This design was run with a modified .lib file in place of the original IHP SG13G2 PDK's. Gate delays, capacitances and power were changed (see the excerpt below), so these are not the results of the original IHP SG13G2. The PDK's .lef, .gds and wire RC files are unchanged.

**config.mk**
```make
export PLATFORM = ihp-sg13g2
export DESIGN_NAME = fetch_redirect_unit_flat
export DESIGN_NICKNAME = d
export VERILOG_FILES = /design/src/rtl/fetch_redirect_unit_if.sv /design/src/rtl/fetch_redirect_unit.sv /design/src/flat_wrapper.sv
export SDC_FILE = /design/constraint.sdc
export NUM_CORES = 1
export LEC_CHECK = 0
export CAP_MARGIN = 20
export CORE_MARGIN = 17
export CORE_UTILIZATION = 35
export CTS_CLUSTER_DIAMETER = 40
export DETAILED_ROUTE_END_ITERATION = 7
export DONT_BUFFER_PORTS = 1
export LIB_FILES = /design/modified/sg13g2_stdcell_typ_1p20V_25C.lib
export SYNTH_ARGS = -nofsm -noshare
export SYNTH_HDL_FRONTEND = slang
export SYNTH_SLANG_ARGS = --single-unit
```
**constraint.sdc**
```tcl
create_clock -name clock -period 1.4 [get_ports clock]
set_clock_uncertainty 0.1 [all_clocks]
set_input_delay 0.28 -clock clock [delete_from_list [all_inputs] [get_ports clock]]
set_output_delay 0.28 -clock clock [all_outputs]
set_load 0.1 [all_outputs]
```
**src/rtl/fetch_redirect_unit_if.sv**
```systemverilog
// Fetch redirect bundle: branch-resolution inputs, fetch handshake and
// the PC/squash outputs of fetch_redirect_unit.
// Optional branch statistics ports are present when BRANCH_STATS_EN is defined.
interface fetch_redirect_unit_if #(
    parameter int XLEN  = 32,
    parameter int CNT_W = 3
);
    logic             fetch_fire;
    logic             branch_pending;
    logic             kill;
    logic             resolve;
    logic [XLEN-1:0]  branch_target;
    logic [XLEN-1:0]  proc2Imem_addr;
    logic             fetch_valid;
    logic             squash;
    logic [CNT_W-1:0] squash_count;
    logic [CNT_W-1:0] spec_count;
`ifdef BRANCH_STATS_EN
    logic [15:0]      taken_cnt;
    logic [15:0]      not_taken_cnt;
`endif

    // Environment side: drives fetch and branch-resolution inputs.
    modport master (
        output fetch_fire, branch_pending, kill, resolve, branch_target,
        input  proc2Imem_addr, fetch_valid, squash, squash_count, spec_count
`ifdef BRANCH_STATS_EN
        , input taken_cnt, not_taken_cnt
`endif
    );

    // Redirect unit side.
    modport slave (
        input  fetch_fire, branch_pending, kill, resolve, branch_target,
        output proc2Imem_addr, fetch_valid, squash, squash_count, spec_count
`ifdef BRANCH_STATS_EN
        , output taken_cnt, not_taken_cnt
`endif
    );
endinterface

```
**src/rtl/fetch_redirect_unit.sv**
```systemverilog
// fetch_redirect_unit: owns the fetch PC, limits speculative fetch past an
// unresolved branch to MAX_SPEC instructions, and on a taken branch (kill)
// redirects to the target and emits a one-cycle squash pulse carrying the
// number of wrong-path instructions to flush.
// Optional feature macro: BRANCH_STATS_EN (taken / not-taken event counters).
module fetch_redirect_unit #(
    parameter int              XLEN     = 32,
    parameter logic [XLEN-1:0] RESET_PC = {XLEN{1'b0}},
    parameter int              MAX_SPEC = 4,
    parameter int              CNT_W    = 3
) (
    input  logic clock,
    input  logic reset,
    fetch_redirect_unit_if.slave fr
);
    typedef enum logic [1:0] {
        ST_RUN    = 2'd0,
        ST_SPEC   = 2'd1,
        ST_SQUASH = 2'd2
    } state_t;

    localparam logic [XLEN-1:0]  PC_STEP    = XLEN'(3'd4);
    localparam logic [XLEN-1:0]  ALIGN_MASK = ~(XLEN'(2'b11));
    localparam logic [CNT_W-1:0] MAX_SPEC_C = CNT_W'(MAX_SPEC);

    state_t           state_r;
    logic [XLEN-1:0]  pc_r;
    logic [CNT_W-1:0] spec_count_r;
    logic             squash_r;
    logic [CNT_W-1:0] squash_count_r;
    logic             fetch_valid_s;
    logic             accept_s;
`ifdef BRANCH_STATS_EN
    logic [15:0]      taken_cnt_r;
    logic [15:0]      not_taken_cnt_r;
`endif

    // Fetch permission depends only on state and the speculative count.
    always_comb begin
        fetch_valid_s = 1'b0;
        case (state_r)
            ST_RUN: begin
                fetch_valid_s = 1'b1;
            end
            ST_SPEC: begin
                if (spec_count_r < MAX_SPEC_C) begin
                    fetch_valid_s = 1'b1;
                end else begin
                    fetch_valid_s = 1'b0;
                end
            end
            ST_SQUASH: begin
                fetch_valid_s = 1'b0;
            end
            default: begin
                fetch_valid_s = 1'b0;
            end
        endcase
    end

    assign accept_s = fr.fetch_fire & fetch_valid_s;

    // Redirect FSM: PC, speculative count and squash pulse.
    always_ff @(posedge clock) begin
        if (reset) begin
            state_r        <= ST_RUN;
            pc_r           <= RESET_PC;
            spec_count_r   <= {CNT_W{1'b0}};
            squash_r       <= 1'b0;
            squash_count_r <= {CNT_W{1'b0}};
        end else begin
            case (state_r)
                ST_RUN: begin
                    squash_r       <= 1'b0;
                    squash_count_r <= {CNT_W{1'b0}};
                    spec_count_r   <= {CNT_W{1'b0}};
                    // A fetch here is the branch itself or older: never counted.
                    if (accept_s) begin
                        pc_r <= pc_r + PC_STEP;
                    end
                    if (fr.branch_pending) begin
                        state_r <= ST_SPEC;
                    end
                end
                ST_SPEC: begin
                    if (fr.kill) begin
                        // Same-cycle fetch is wrong-path: dropped and flushed.
                        pc_r           <= fr.branch_target & ALIGN_MASK;
                        squash_count_r <= spec_count_r + {{(CNT_W-1){1'b0}}, accept_s};
                        squash_r       <= 1'b1;
                        state_r        <= ST_SQUASH;
                    end else if (fr.resolve) begin
                        if (accept_s) begin
                            pc_r <= pc_r + PC_STEP;
                        end
                        spec_count_r <= {CNT_W{1'b0}};
                        state_r      <= ST_RUN;
                    end else if (accept_s) begin
                        pc_r         <= pc_r + PC_STEP;
                        spec_count_r <= spec_count_r + {{(CNT_W-1){1'b0}}, 1'b1};
                    end
                end
                ST_SQUASH: begin
                    // One bubble cycle; a new pending branch is picked up in RUN.
                    squash_r       <= 1'b0;
                    squash_count_r <= {CNT_W{1'b0}};
                    spec_count_r   <= {CNT_W{1'b0}};
                    state_r        <= ST_RUN;
                end
                default: begin
                    squash_r       <= 1'b0;
                    squash_count_r <= {CNT_W{1'b0}};
                    spec_count_r   <= {CNT_W{1'b0}};
                    state_r        <= ST_RUN;
                end
            endcase
        end
    end

`ifdef BRANCH_STATS_EN
    // Saturating counters of branch outcomes seen while speculating.
    always_ff @(posedge clock) begin
        if (reset) begin
            taken_cnt_r     <= 16'h0000;
            not_taken_cnt_r <= 16'h0000;
        end else if (state_r == ST_SPEC) begin
            if (fr.kill) begin
                if (taken_cnt_r != 16'hFFFF) begin
                    taken_cnt_r <= taken_cnt_r + 16'd1;
                end
            end else if (fr.resolve) begin
                if (not_taken_cnt_r != 16'hFFFF) begin
                    not_taken_cnt_r <= not_taken_cnt_r + 16'd1;
                end
            end
        end
    end

    assign fr.taken_cnt     = taken_cnt_r;
    assign fr.not_taken_cnt = not_taken_cnt_r;
`endif

    assign fr.proc2Imem_addr = pc_r;
    assign fr.fetch_valid    = fetch_valid_s;
    assign fr.squash         = squash_r;
    assign fr.squash_count   = squash_count_r;
    assign fr.spec_count     = spec_count_r;
endmodule
```
**src/flat_wrapper.sv**
```systemverilog
// flat-port wrapper written by rule: the top's interface ports become plain ports
module fetch_redirect_unit_flat 
#(
    parameter int              XLEN     = 32,
    parameter logic [XLEN-1:0] RESET_PC = {XLEN{1'b0}},
    parameter int              MAX_SPEC = 4,
    parameter int              CNT_W    = 3
)
  (clock, reset, fr_fetch_fire, fr_branch_pending, fr_kill, fr_resolve, fr_branch_target, fr_proc2Imem_addr, fr_fetch_valid, fr_squash, fr_squash_count, fr_spec_count);
  fetch_redirect_unit_if #(.XLEN(XLEN), .CNT_W(CNT_W)) fr_i ();
  input  logic clock;
  input  logic reset;
  input wire logic [$bits(fr_i.fetch_fire)-1:0] fr_fetch_fire;
  input wire logic [$bits(fr_i.branch_pending)-1:0] fr_branch_pending;
  input wire logic [$bits(fr_i.kill)-1:0] fr_kill;
  input wire logic [$bits(fr_i.resolve)-1:0] fr_resolve;
  input wire logic [$bits(fr_i.branch_target)-1:0] fr_branch_target;
  output wire logic [$bits(fr_i.proc2Imem_addr)-1:0] fr_proc2Imem_addr;
  output wire logic [$bits(fr_i.fetch_valid)-1:0] fr_fetch_valid;
  output wire logic [$bits(fr_i.squash)-1:0] fr_squash;
  output wire logic [$bits(fr_i.squash_count)-1:0] fr_squash_count;
  output wire logic [$bits(fr_i.spec_count)-1:0] fr_spec_count;
  assign fr_i.fetch_fire = fr_fetch_fire;
  assign fr_i.branch_pending = fr_branch_pending;
  assign fr_i.kill = fr_kill;
  assign fr_i.resolve = fr_resolve;
  assign fr_i.branch_target = fr_branch_target;
  assign fr_proc2Imem_addr = fr_i.proc2Imem_addr;
  assign fr_fetch_valid = fr_i.fetch_valid;
  assign fr_squash = fr_i.squash;
  assign fr_squash_count = fr_i.squash_count;
  assign fr_spec_count = fr_i.spec_count;
  fetch_redirect_unit #(.XLEN(XLEN), .RESET_PC(RESET_PC), .MAX_SPEC(MAX_SPEC), .CNT_W(CNT_W)) u_core (.clock(clock), .reset(reset), .fr(fr_i));
endmodule
```
**ihp-sg13g2_excerpts/config.mk**
```make
# From ihp-sg13g2/config.mk (excerpt)
# A value set with ?= is a default, which the design's own settings replace.
export DONT_USE_CELLS += \
sg13g2_lgcp_1 \
sg13g2_sighold \
sg13g2_slgcp_1 \
sg13g2_dfrbp_2
export IO_PLACER_V ?= Metal2
export IO_PLACER_H ?= Metal3
export CORE_MARGIN ?= 17.5
export PLACE_DENSITY ?= 0.65
export MIN_ROUTING_LAYER    ?= Metal2
export MAX_ROUTING_LAYER    ?= Metal5
```
**ihp-sg13g2_excerpts/tech.lef**
```lef
# From ihp-sg13g2/lef/sg13g2_tech.lef (excerpt)
LAYER Metal1
  TYPE ROUTING ;
  DIRECTION HORIZONTAL ;
  PITCH 0.42 ;
  WIDTH 0.16 ;
END Metal1
LAYER Metal2
  TYPE ROUTING ;
  DIRECTION VERTICAL ;
  PITCH 0.48 ;
  WIDTH 0.20 ;
END Metal2
LAYER Metal3
  TYPE ROUTING ;
  DIRECTION HORIZONTAL ;
  PITCH 0.42 ;
  WIDTH 0.20 ;
END Metal3
LAYER Metal4
  TYPE ROUTING ;
  DIRECTION VERTICAL ;
  PITCH 0.48 ;
  WIDTH 0.20 ;
END Metal4
LAYER Metal5
  TYPE ROUTING ;
  DIRECTION HORIZONTAL ;
  PITCH 0.42 ;
  WIDTH 0.20 ;
END Metal5
# From ihp-sg13g2/lef/sg13g2_stdcell.lef (excerpt)
SITE CoreSite
  CLASS CORE ;
  SIZE 0.48 BY 3.78 ;
END CoreSite
```
**ihp-sg13g2_excerpts/setRC.tcl**
```tcl
# From ihp-sg13g2/setRC.tcl (excerpt)
# kohm/um and pF/um, for estimates until the routed wires are extracted.
set_layer_rc -layer Metal2 -resistance 2.53519E-03 -capacitance 1.69121E-04
set_layer_rc -layer Metal3 -resistance 1.54329E-03 -capacitance 1.82832E-04
set_layer_rc -layer Metal4 -resistance 6.31424E-04 -capacitance 1.66454E-04
set_layer_rc -layer Metal5 -resistance 6.84051E-04 -capacitance 8.57431E-05
set_wire_rc -signal -resistance 2.07259E-03 -capacitance 1.73072E-04
set_wire_rc -clock -resistance 2.48603E-03 -capacitance 1.44812E-04
```
**ihp-sg13g2_excerpts/modified/cells.lib**
```liberty
/* Modified .lib (not the original IHP SG13G2 values) */
/* An excerpt, not the whole library; the values are the modified ones that the flow read. Cells:
   for some kinds of gate, the type with the most total area after synthesis. It also covers part of
   the worst setup path after synthesis. Some of that path's arcs have their delay table, with only
   the index points near the path's slews and loads. Of an arc's conditions, only those that set its
   delay on the path are kept. Further tables are examples, with their first few index points only.
   Other cells, attributes and tables are omitted. */
/* /design/modified/sg13g2_stdcell_typ_1p20V_25C.lib (modified) */
library (sg13g2_stdcell_typ_1p20V_25C) {
  delay_model : table_lookup;
  capacitive_load_unit (1,pf);
  leakage_power_unit : "1pW";
  time_unit : "1ns";
  voltage_unit : "1V";
  input_threshold_pct_fall : 50;
  input_threshold_pct_rise : 50;
  nom_voltage : 1.2;
  output_threshold_pct_fall : 50;
  output_threshold_pct_rise : 50;
  slew_lower_threshold_pct_fall : 20;
  slew_lower_threshold_pct_rise : 20;
  slew_upper_threshold_pct_fall : 80;
  slew_upper_threshold_pct_rise : 80;
  power_lut_template (POWER_7x7ds1) {
    variable_1 : input_transition_time;
    variable_2 : total_output_net_capacitance;
  }
  lu_table_template (TIMING_DELAY_7x7ds1) {
    variable_1 : input_net_transition;
    variable_2 : total_output_net_capacitance;
  }
  power_lut_template (passive_POWER_7x1ds1) {
    variable_1 : input_transition_time;
  }
  cell (sg13g2_a21oi_1) {
    area : 9.072;
    cell_leakage_power : 106.464;
    pin (Y) {
      direction : "output";
      function : "!((A1*A2)+B1)";
      max_capacitance : 0.3;
      internal_power () {
        related_pin : "B1";
        rise_power (POWER_7x7ds1) {
          index_1 ("0.0186, 0.0966");
          index_2 ("0.001, 0.0234, 0.039");
          values ( \
            "0.00216068, 0.00259179, 0.00255202", \
            "0.00210341, 0.00235201, 0.00239829" \
          );
        }
      }
    }
    pin (A1) {
      direction : "input";
      capacitance : 0.00241114;
    }
    pin (A2) {
      direction : "input";
      capacitance : 0.00243959;
    }
    pin (B1) {
      direction : "input";
      capacitance : 0.00230263;
    }
  }
  cell (sg13g2_a21oi_2) {
    area : 14.5152;
    pin (Y) {
      direction : "output";
      function : "!((A1*A2)+B1)";
      max_capacitance : 0.6;
      timing () {
        related_pin : "A2";
        timing_sense : negative_unate;
        timing_type : combinational;
        cell_rise (TIMING_DELAY_7x7ds1) {
          index_1 ("0.0186, 0.0966, 0.174");
          index_2 ("0.001, 0.0468");
          values ( \
            "0.0311072, 0.113291", \
            "0.0479146, 0.133502", \
            "0.0576664, 0.150482" \
          );
        }
      }
    }
    pin (A1) {
      direction : "input";
      capacitance : 0.00465043;
    }
    pin (A2) {
      direction : "input";
      capacitance : 0.00486422;
    }
    pin (B1) {
      direction : "input";
      capacitance : 0.00451209;
    }
  }
  cell (sg13g2_and2_1) {
    area : 9.072;
    cell_leakage_power : 115.592;
    pin (X) {
      direction : "output";
      function : "(A*B)";
      max_capacitance : 0.3;
      timing () {
        related_pin : "A";
        timing_sense : positive_unate;
        timing_type : combinational;
        cell_rise (TIMING_DELAY_7x7ds1) {
          index_1 ("0.0186, 0.0966, 0.174");
          index_2 ("0.001, 0.0234, 0.039");
          values ( \
            "0.0417674, 0.0851017, 0.112635", \
            "0.0620469, 0.105994, 0.133479", \
            "0.0753549, 0.119823, 0.14745" \
          );
        }
      }
    }
    pin (A) {
      direction : "input";
      capacitance : 0.00269511;
    }
    pin (B) {
      direction : "input";
      capacitance : 0.00268829;
    }
  }
  cell (sg13g2_buf_1) {
    area : 7.2576;
    cell_leakage_power : 168.785;
    pin (X) {
      direction : "output";
      function : "A";
      max_capacitance : 0.3;
      timing () {
        related_pin : "A";
        timing_sense : positive_unate;
        timing_type : combinational;
        cell_rise (TIMING_DELAY_7x7ds1) {
          index_1 ("0.0186, 0.0966, 0.174");
          index_2 ("0.001, 0.0234");
          values ( \
            "0.0313116, 0.0726485", \
            "0.0522738, 0.0940136", \
            "0.0653864, 0.107591" \
          );
        }
      }
    }
    pin (A) {
      direction : "input";
      capacitance : 0.00264817;
    }
  }
  cell (sg13g2_dfrbpq_1) {
    area : 48.9888;
    cell_leakage_power : 367.572;
    pin (Q) {
      direction : "output";
      function : "IQ";
      max_capacitance : 0.3;
      timing () {
        related_pin : "CLK";
        timing_sense : non_unate;
        timing_type : rising_edge;
        cell_rise (TIMING_DELAY_7x7ds1) {
          index_1 ("0.0186, 0.0966, 0.174");
          index_2 ("0.108, 0.18, 0.3");
          values ( \
            "0.49735, 0.714452, 1.07612", \
            "0.538751, 0.755992, 1.11837", \
            "0.566534, 0.783689, 1.14758" \
          );
        }
      }
    }
    pin (CLK) {
      direction : "input";
      capacitance : 0.0034621;
      internal_power () {
        rise_power (passive_POWER_7x1ds1) {
          index_1 ("0.0186, 0.0966");
          values ( \
            "0.00629668, 0.00607648" \
          );
        }
      }
    }
    pin (D) {
      direction : "input";
      capacitance : 0.00177452;
    }
    pin (RESET_B) {
      direction : "input";
      capacitance : 0.00635832;
    }
    ff (IQ,IQN) {
      clear : "RESET_B'";
      clocked_on : "CLK";
      next_state : "D";
    }
  }
  cell (sg13g2_inv_1) {
    area : 5.4432;
    cell_leakage_power : 59.223;
    pin (Y) {
      direction : "output";
      function : "!(A)";
      max_capacitance : 0.3;
      timing () {
        related_pin : "A";
        timing_sense : negative_unate;
        timing_type : combinational;
        cell_rise (TIMING_DELAY_7x7ds1) {
          index_1 ("0.0186, 0.0966");
          index_2 ("0.001, 0.0234, 0.039");
          values ( \
            "0.020976, 0.0865948, 0.1307", \
            "0.0406301, 0.129927, 0.175789" \
          );
        }
      }
    }
    pin (A) {
      direction : "input";
      capacitance : 0.00318287;
    }
  }
  cell (sg13g2_mux2_1) {
    area : 18.144;
    cell_leakage_power : 246.339;
    pin (X) {
      direction : "output";
      function : "(!S*A0)+(S*A1)";
      max_capacitance : 0.3;
      timing () {
        related_pin : "S";
        timing_sense : negative_unate;
        timing_type : combinational;
        when : "(A0 * !A1)";
        cell_fall (TIMING_DELAY_7x7ds1) {
          index_1 ("0.0186, 0.0966");
          index_2 ("0.001, 0.0234");
          values ( \
            "0.121974, 0.180122", \
            "0.151353, 0.209437" \
          );
        }
      }
    }
    pin (A0) {
      direction : "input";
      capacitance : 0.00228005;
    }
    pin (A1) {
      direction : "input";
      capacitance : 0.00236538;
    }
    pin (S) {
      direction : "input";
      capacitance : 0.00414125;
    }
  }
  cell (sg13g2_nand3_1) {
    area : 9.072;
    cell_leakage_power : 86.313;
    pin (Y) {
      direction : "output";
      function : "!(A*B*C)";
      max_capacitance : 0.3;
      internal_power () {
        related_pin : "C";
        rise_power (POWER_7x7ds1) {
          index_1 ("0.0186, 0.0966");
          index_2 ("0.001, 0.0234");
          values ( \
            "0.00179284, 0.00180193", \
            "0.001631, 0.0017206" \
          );
        }
      }
    }
    pin (A) {
      direction : "input";
      capacitance : 0.00328294;
    }
    pin (B) {
      direction : "input";
      capacitance : 0.00343082;
    }
    pin (C) {
      direction : "input";
      capacitance : 0.00339625;
    }
  }
  cell (sg13g2_nand4_1) {
    area : 10.8864;
    pin (Y) {
      direction : "output";
      function : "!(A*B*C*D)";
      max_capacitance : 0.3;
      timing () {
        related_pin : "C";
        timing_sense : negative_unate;
        timing_type : combinational;
        cell_fall (TIMING_DELAY_7x7ds1) {
          index_1 ("0.3294, 0.6408");
          index_2 ("0.001, 0.0234, 0.039");
          values ( \
            "0.128344, 0.309592, 0.419298", \
            "0.158966, 0.378237, 0.497605" \
          );
        }
      }
    }
    pin (A) {
      direction : "input";
      capacitance : 0.00327297;
    }
    pin (B) {
      direction : "input";
      capacitance : 0.00343179;
    }
    pin (C) {
      direction : "input";
      capacitance : 0.00345314;
    }
    pin (D) {
      direction : "input";
      capacitance : 0.00341925;
    }
  }
  cell (sg13g2_nor2_1) {
    area : 7.2576;
    cell_leakage_power : 69.6557;
    pin (Y) {
      direction : "output";
      function : "!(A+B)";
      max_capacitance : 0.3;
    }
    pin (A) {
      direction : "input";
      capacitance : 0.00316231;
    }
    pin (B) {
      direction : "input";
      capacitance : 0.00303582;
    }
  }
  cell (sg13g2_nor4_2) {
    area : 21.7728;
    pin (Y) {
      direction : "output";
      function : "!(A+B+C+D)";
      max_capacitance : 0.6;
      timing () {
        related_pin : "D";
        timing_sense : negative_unate;
        timing_type : combinational;
        cell_rise (TIMING_DELAY_7x7ds1) {
          index_1 ("0.0186, 0.0966, 0.174");
          index_2 ("0.001, 0.0468");
          values ( \
            "0.0379822, 0.207348", \
            "0.0527877, 0.222974", \
            "0.0636901, 0.23963" \
          );
        }
      }
    }
    pin (A) {
      direction : "input";
      capacitance : 0.00598924;
    }
    pin (B) {
      direction : "input";
      capacitance : 0.00594585;
    }
    pin (C) {
      direction : "input";
      capacitance : 0.00589894;
    }
    pin (D) {
      direction : "input";
      capacitance : 0.00575533;
    }
  }
  cell (sg13g2_o21ai_1) {
    area : 9.072;
    cell_leakage_power : 117.775;
    pin (Y) {
      direction : "output";
      function : "!((A1+A2)*B1)";
      max_capacitance : 0.3;
      timing () {
        related_pin : "A1";
        timing_sense : negative_unate;
        timing_type : combinational;
        cell_rise (TIMING_DELAY_7x7ds1) {
          index_1 ("0.0186, 0.0966");
          index_2 ("0.001, 0.0234, 0.039");
          values ( \
            "0.0735256, 0.24599, 0.364082", \
            "0.104883, 0.281635, 0.400039" \
          );
        }
      }
    }
    pin (A1) {
      direction : "input";
      capacitance : 0.00320297;
    }
    pin (A2) {
      direction : "input";
      capacitance : 0.00317357;
    }
    pin (B1) {
      direction : "input";
      capacitance : 0.00304915;
    }
  }
  cell (sg13g2_or4_1) {
    area : 14.5152;
    cell_leakage_power : 157.618;
    pin (X) {
      direction : "output";
      function : "(A+B+C+D)";
      max_capacitance : 0.3;
      timing () {
        related_pin : "B";
        timing_sense : positive_unate;
        timing_type : combinational;
        cell_fall (TIMING_DELAY_7x7ds1) {
          index_1 ("0.174, 0.3294");
          index_2 ("0.001, 0.0234, 0.039");
          values ( \
            "0.220827, 0.305896, 0.3463", \
            "0.250635, 0.338561, 0.379593" \
          );
        }
      }
    }
    pin (A) {
      direction : "input";
      capacitance : 0.00282076;
    }
    pin (B) {
      direction : "input";
      capacitance : 0.00272189;
    }
    pin (C) {
      direction : "input";
      capacitance : 0.00268619;
    }
    pin (D) {
      direction : "input";
      capacitance : 0.0025967;
    }
  }
  cell (sg13g2_tiehi) {
    area : 7.2576;
    cell_leakage_power : 66.776;
    pin (L_HI) {
      direction : "output";
      function : "1";
    }
  }
  cell (sg13g2_xnor2_1) {
    area : 14.5152;
    cell_leakage_power : 161.657;
    pin (Y) {
      direction : "output";
      function : "!(A^B)";
      max_capacitance : 0.3;
      timing () {
        related_pin : "A";
        timing_sense : non_unate;
        timing_type : combinational;
        cell_rise (TIMING_DELAY_7x7ds1) {
          index_1 ("0.0186, 0.0966");
          index_2 ("0.001, 0.0234, 0.039");
          values ( \
            "0.0576599, 0.1976, 0.292928", \
            "0.0868541, 0.231698, 0.327412" \
          );
        }
      }
    }
    pin (A) {
      direction : "input";
      capacitance : 0.00601532;
    }
    pin (B) {
      direction : "input";
      capacitance : 0.00544449;
    }
  }
}
```
Results with the modified .lib:
# After elaboration in Yosys (flattened, before gate mapping)
# Index checks and enable logic that the tools add are counted.
[word_totals]
out_inout_bits = 40
reg_bits = 41
in_bits = 38
wordCells = 32
[op_classes]
n_addsub = 3
eq_ne = 3
muxes = 11
reduce_logical = 6
n_bitwise = 3
order_cmp = 1
[op_table]
columns = ["op", "count"]
rows = [
  ["$mux 32", 2],
  ["$pmux 32 s2", 1],
  ["$add 32x3->32 const B", 1],
  ["$mux 2", 3],
  ["$mux 3", 2],
  ["$pmux 2 s2", 1],
  ["$reduce_and 2->1", 2],
  ["$reduce_bool 2->1", 2],
  ["$add 3x1->3", 1],
  ["$add 3x1->3 const B", 1],
  ["$lt 3x3->1 const B", 1],
  ["$ne 3x3->1 const B", 1],
  ["$eq 2x1->1 const B", 1],
  ["$logic_not 2->1", 1],
  ["$ne 2x2->1 const B", 1],
  ["$not 1->1", 2],
  ["$pmux 1 s2", 1],
  ["$reduce_or 2->1", 1],
  ["$and 1x1->1", 1],
  ["$mux 1", 1],
]

# Depth between registers and ports, before layout
[depth]
depth_word = 7
ltp_mapped = 8
ltp_nobuf = 6

# Least setup slack after synthesis
# No wires, ideal clock.
[synth_timing]
path_kind = "register to register"
startpoint = "register u_core.pc_r[10], in the netlist u_core.fr.proc2Imem_addr[10]"
endpoint = "register u_core.pc_r[31], in the netlist u_core.fr.proc2Imem_addr[31]"
period_less_slack_ns = 1.614
t_required_ns = 1.173
arrival_time_ns = 1.388
setup_time_ns = 0.127
slack_ns = -0.214
path_buffers = 0
path_stages_with_launch = 6
path_cell_list = "dfrbpq_1 nand4_1 or4_1 nor4_2 mux2_1 a21oi_2"
[synth_via]
elab_chain_cells = 4
[synth_rtl]
columns = ["item", "line", "source"]
rows = [
  ["from (decl)", "fetch_redirect_unit.sv:27", "logic [XLEN-1:0] pc_r;"],
  ["from (signal assigned)", "fetch_redirect_unit.sv:79", "pc_r <= pc_r + PC_STEP;"],
  ["from (signal assigned)", "fetch_redirect_unit.sv:88", "pc_r <= fr.branch_target & ALIGN_MASK;"],
  ["from (signal assigned)", "fetch_redirect_unit.sv:94", "pc_r <= pc_r + PC_STEP;"],
  ["$add 32x3->32 *", "fetch_redirect_unit.sv:79, fetch_redirect_unit.sv:94, fetch_redirect_unit.sv:99", ""],
  ["$mux 32 *", "fetch_redirect_unit.sv:78, fetch_redirect_unit.sv:93, fetch_redirect_unit.sv:98", ""],
  ["$mux 32", "fetch_redirect_unit.sv:86", "if (fr.kill) begin"],
  ["$pmux 32 s2 *", "fetch_redirect_unit.sv:72", "case (state_r)"],
]
# Mark *: on every way between the ends. The rest lies on a longest branch, timed or not.
# A chain may end at the register's enable or synchronous reset.

# Final worst setup path
[layout_timing]
startpoint = "register u_core.pc_r[6], in the netlist u_core.fr.proc2Imem_addr[6]"
endpoint = "register u_core.pc_r[18], in the netlist u_core.fr.proc2Imem_addr[18]"
# The elaborated chain is that of the path after synthesis.

# Cells and area after synthesis, for the excerpt's cell types
[synth_cells_by_type]
columns = ["cell", "count", "total_area_um2"]
rows = [
  ["dfrbpq_1", 39, 1910.6],
  ["nand3_1", 24, 217.7],
  ["a21oi_1", 23, 208.7],
  ["nor2_1", 28, 203.2],
  ["mux2_1", 10, 181.4],
  ["o21ai_1", 20, 181.4],
  ["xnor2_1", 10, 145.2],
  ["nand4_1", 13, 141.5],
  ["buf_1", 14, 101.6],
  ["nor4_2", 4, 87.1],
  ["or4_1", 6, 87.1],
  ["and2_1", 9, 81.6],
  ["inv_1", 8, 43.5],
  ["a21oi_2", 2, 29.0],
  ["tiehi", 1, 7.3],
  ["types not in the excerpt (20)", 101, 1023.0],
  ["total", 312, 4650.0],
]

# Slew, load and delay along the worst setup path after synthesis
# No wires, ideal clock.
[synth_launch]
path_kind = "register to register"
launch_clock_arrival_ns = 0.0000
[synth_path_arcs]
columns = ["cell", "pins", "edge_in_out", "in_slew_ns", "fanout", "load_cap_pF", "cell_delay_ns", "out_arrival_ns"]
rows = [
  ["dfrbpq_1", "CLK to Q", "rise to rise", 0.0000, 7, 0.1194, 0.5220, 0.5220],
  ["nand4_1", "C to Y", "rise to fall", 0.5323, 6, 0.0207, 0.3291, 0.8511],
  ["or4_1", "B to X", "fall to fall", 0.2824, 2, 0.0085, 0.2708, 1.1219],
  ["nor4_2", "D to Y", "fall to rise", 0.0604, 2, 0.0084, 0.0732, 1.1951],
  ["mux2_1", "S to X", "rise to fall", 0.0835, 1, 0.0048, 0.1562, 1.3513],
  ["a21oi_2", "A2 to Y", "fall to rise", 0.0370, 1, 0.0018, 0.0364, 1.3878],
]
[synth_path_end]
arrival_time_ns = 1.3878
t_required_ns = 1.1734
slack_ns = -0.2143

Results with the modified .lib:
==> summary.txt <==
Logic synthesis
  • Synth Register Bits: 39
  • Sequential area share after synthesis: 41.1%
  • Syn Area/Cell: 14.9 um^2
  • Post-Synthesis Cells: 312
  • Synth cell types: 35
  • Primary FF master, synth: dfrbpq_1
  • Warnings, synthesis: 1
  • Mapped Area: 4650 um^2

Die
  • Die Span X: 149 um
  • FP Rows: 29
  • Die ar.: 22,300 um^2
  • Die height: 149 um
  • CORE AREA: 12,600 um^2
  • I/O pin cnt: 78
  • Well tap count: 0
  • Initial Utilization: 37.0%

Timing
  • Final setup TNS: 0 ns
  • RSZ-0062 raised after global routing: no
  • Final hold vios: 0
  • Count of final setup violators: 0
  • Post-layout minimum cycle time: 1.29 ns
  • Pins over their fanout limit: 0
  • Final Max Slew Viols: 0
  • Max Fclk: 778 MHz
  • Worst Max-Slew Pin Slew: 0.334 ns
  • Slew margin rel.: 86.7%
  • Final worst path period share: 91.8%
  • Hold Slack: 0.0836 ns

Routing
  • DRC: 0
  • Metal4 wire len: 589 um
  • DRT Pass-1 Iters: 4
  • ANT nets after route: 0
  • Via count: 2,536
  • Metal3 wire length: 4920 um
  • DRT Metal2 WL: 5770 um
  • Initial DRC count: 188
  • Via-per-instance ratio: 6.19
  • Total Wirelength: 11,300 um
  • Drt wl/cell: 27.6 um

Worst hold path
  • Hold Path Cell Cnt: 1
  • Hold path start: reset
  • WHS Endpoint: u_core.fr.proc2Imem_addr[31]$_SDFFE_PP0P_
  • HP Class: in2reg

Cells and area
  • Ant. Diodes: 0
  • Total Nets Final: 443
  • Most common cell after layout, fill and taps aside: buf_1
  • Area of the multi-input gates: 2520 um^2
  • # fillers: 802
  • Ratio of cells with drive above 1 in the final layout: 10.5%
  • Most frequent cells in the layout: buf_1, tiehi, nor2_1
  • Reg area: 1950 um^2
  • Area delta synth->final: 17.2%

Setup path
  • Crit path capture type: register
  • Reg2Reg Setup Slack: 0.11 ns
  • Worst-path fanout max: 4
  • R2R cell count: 6
  • Reg-to-Reg End: u_core.fr.proc2Imem_addr[18]$_SDFFE_PP0P_
  • WP data required: 1.31 ns
  • Biggest cell delay along the critical path: 0.25 ns
  • Arr. time, crit path: 1.20 ns
  • Crit-path cells: buf_1, nand3_1, or2_1, nor4_2, mux2_1, a21oi_1
  • Setup Crit Path Kind: reg2reg
  • Worst path slowest cell: buf_1
  • Critical path launch point type: register
  • Reg2reg start: u_core.fr.proc2Imem_addr[6]$_SDFFE_PP0P_

Clock tree
  • Clk Latency, worst-skew pair: 0.14 ns
  • Bufs on Longest Clock Path: 2
  • Resized Gates After CTS: 0
  • Cts hold-fix bufs: 0
  • Reg clk slew, reported paths: 0.03 ns
  • Clock sink count: 39
  • Post-CTS Setup Inserts: 0
  • Total clock buffers created by CTS: 9
  • TritonCTS clock tree: done
  • H-tree depth: 3
  • Root Buffer: buf_4

Power and ir drop
  • Leak: 518 nW
  • Clock Power Share: 28.2%
  • Comb power frac: 20.8%
  • Reg power frac: 51.0%
  • Sw frac: 36.1%
  • Overall Power: 1.83 mW
  • Internal power: 1.17 mW
  • Power Density: 335 nW/um^2
  • Peak VDD IR: 0.00332 V
  • Psw: 0.659 mW

Place
  • HPWL after DPL: 9060 um
  • GPL Wtd Cong: 0.525
  • Port Buffer Count: 0

Global route
  • Initial antenna violation count: 0
  • Vias in the first global route: 2,495
  • First-pass GRT wire length: 17,200 um
  • GRT Overall Usage: 7.08%
  • Largest net degree at the start of global routing: 25
  • Total grt overflow: 0

Outcome
  • Status: finished clean

Flow run
  • Max-Cap Viols: 0
## through the flow
stage | setup WS [ns] | utilization (%) | instances | cell area, um^2
2_1_floorplan | 0.0103 | - | 351 | 4980
4_1_cts | 0.105 | 43.4 | 410 | 5450
5_1_grt | 0.0445 | 43.4 | 410 | 5450
3_5_place_dp | 0.119 | 41.9 | 394 | 5270
6_report | 0.114 | 43.4 | 410 | 5450
3_3_place_gp | 0.140 | 41.9 | 394 | 5270
## how the worst max path moves through the flow
stage	slack [ns]	end	from
CTS	0.11	u_core.fr.proc2Imem_addr[18]$_SDFFE_PP0P_	u_core.fr.proc2Imem_addr[6]$_SDFFE_PP0P_
detailed placement	0.12	u_core.fr.proc2Imem_addr[18]$_SDFFE_PP0P_	u_core.fr.proc2Imem_addr[6]$_SDFFE_PP0P_
global route	0.04	u_core.fr.proc2Imem_addr[18]$_SDFFE_PP0P_	u_core.fr.proc2Imem_addr[6]$_SDFFE_PP0P_
global placement	0.14	u_core.fr.proc2Imem_addr[18]$_SDFFE_PP0P_	u_core.fr.proc2Imem_addr[6]$_SDFFE_PP0P_
floorplan	0.01	u_core.fr.proc2Imem_addr[31]$_SDFFE_PP0P_	u_core.fr.proc2Imem_addr[10]$_SDFFE_PP0P_
finish	0.11	u_core.fr.proc2Imem_addr[18]$_SDFFE_PP0P_	u_core.fr.proc2Imem_addr[6]$_SDFFE_PP0P_
## worst max-delay path: cells and delay by family (launching register included)
| kind | cells | cell delay (ns) |
|---|---|---|
| simple gates | 3 | 0.40 |
| buf+inv | 1 | 0.25 |
| flops | 1 | 0.20 |
| mux | 1 | 0.16 |
| compound gates | 1 | 0.05 |
## per-layer routing
metal	GRT usage (%)	part of all wire [%]	vias to the layer above
Metal3	10.8	44	104
Metal2	18.2	51	1123
Metal5	0	0.25	-
Metal4	0.144	5.2	2
Metal1	-	-	1307
## layout make-up
type / instances / area share [%]
Inverter: 9 / 0.998
Clock buffer: 15 / 3.19
Sequential cell: 39 / 35.7
Timing Repair Buffer: 62 / 8.35
Clock inverter: 1 / 0.0998
Tie cell: 41 / 5.46
Multi-Input combinational cell: 243 / 46.2
## power by group through the flow
stage	registers (mW)	clock network [mW]	logic, mW
2_1_floorplan	1.12	0	0.138
3_3_place_gp	0.937	0	0.373
3_5_place_dp	0.939	0	0.379
4_1_cts	0.931	0.535	0.380
5_1_grt	0.936	0.587	0.410
6_report	0.931	0.516	0.380
## synthesized netlist by cell type, types with 2 or more instances
cell	instances	area share (%)
dfrbpq_1	39	41
nor2_1	28	4.4
nand3_1	24	4.7
a21oi_1	23	4.5
nand2_1	22	3.4
o21ai_1	20	3.9
buf_1	14	2.2
nor3_1	14	2.7
nand4_1	13	3.0
mux2_1	10	3.9
xnor2_1	10	3.1
a22oi_1	9	2.1
and2_1	9	1.8
nor2b_1	9	1.8
inv_1	8	0.94
a221oi_1	7	2.2
or4_1	6	1.9
a21o_1	5	1.4
nand2b_1	5	0.98
nand3b_1	5	1.4
nor4_1	4	0.94
nor4_2	4	1.9
or2_1	4	0.78
buf_2	3	0.59
or3_1	3	0.82
xor2_1	3	0.94
a21oi_2	2	0.62
buf_4	2	0.62
## flip-flops by register name, summed over array words and instances, names as in the netlist
signal                    count
u_core.fr.spec_count          3
u_core.fr.squash_count        3
u_core.fr.squash              1
u_core.state_r                2
u_core.fr.proc2Imem_addr     30
## cell families after synthesis
family,after synthesis,synth area share (%)
DFF,39,41.1
buffers and inverters,28,4.49
and+or+nand+nor,154,31.5
other,2,0.312
xor gates and xnor gates,13,4.06
AOI/OAI and AO/OA,66,14.7
muxes,10,3.90
Note: power is estimated with default switching activity, not from simulation.
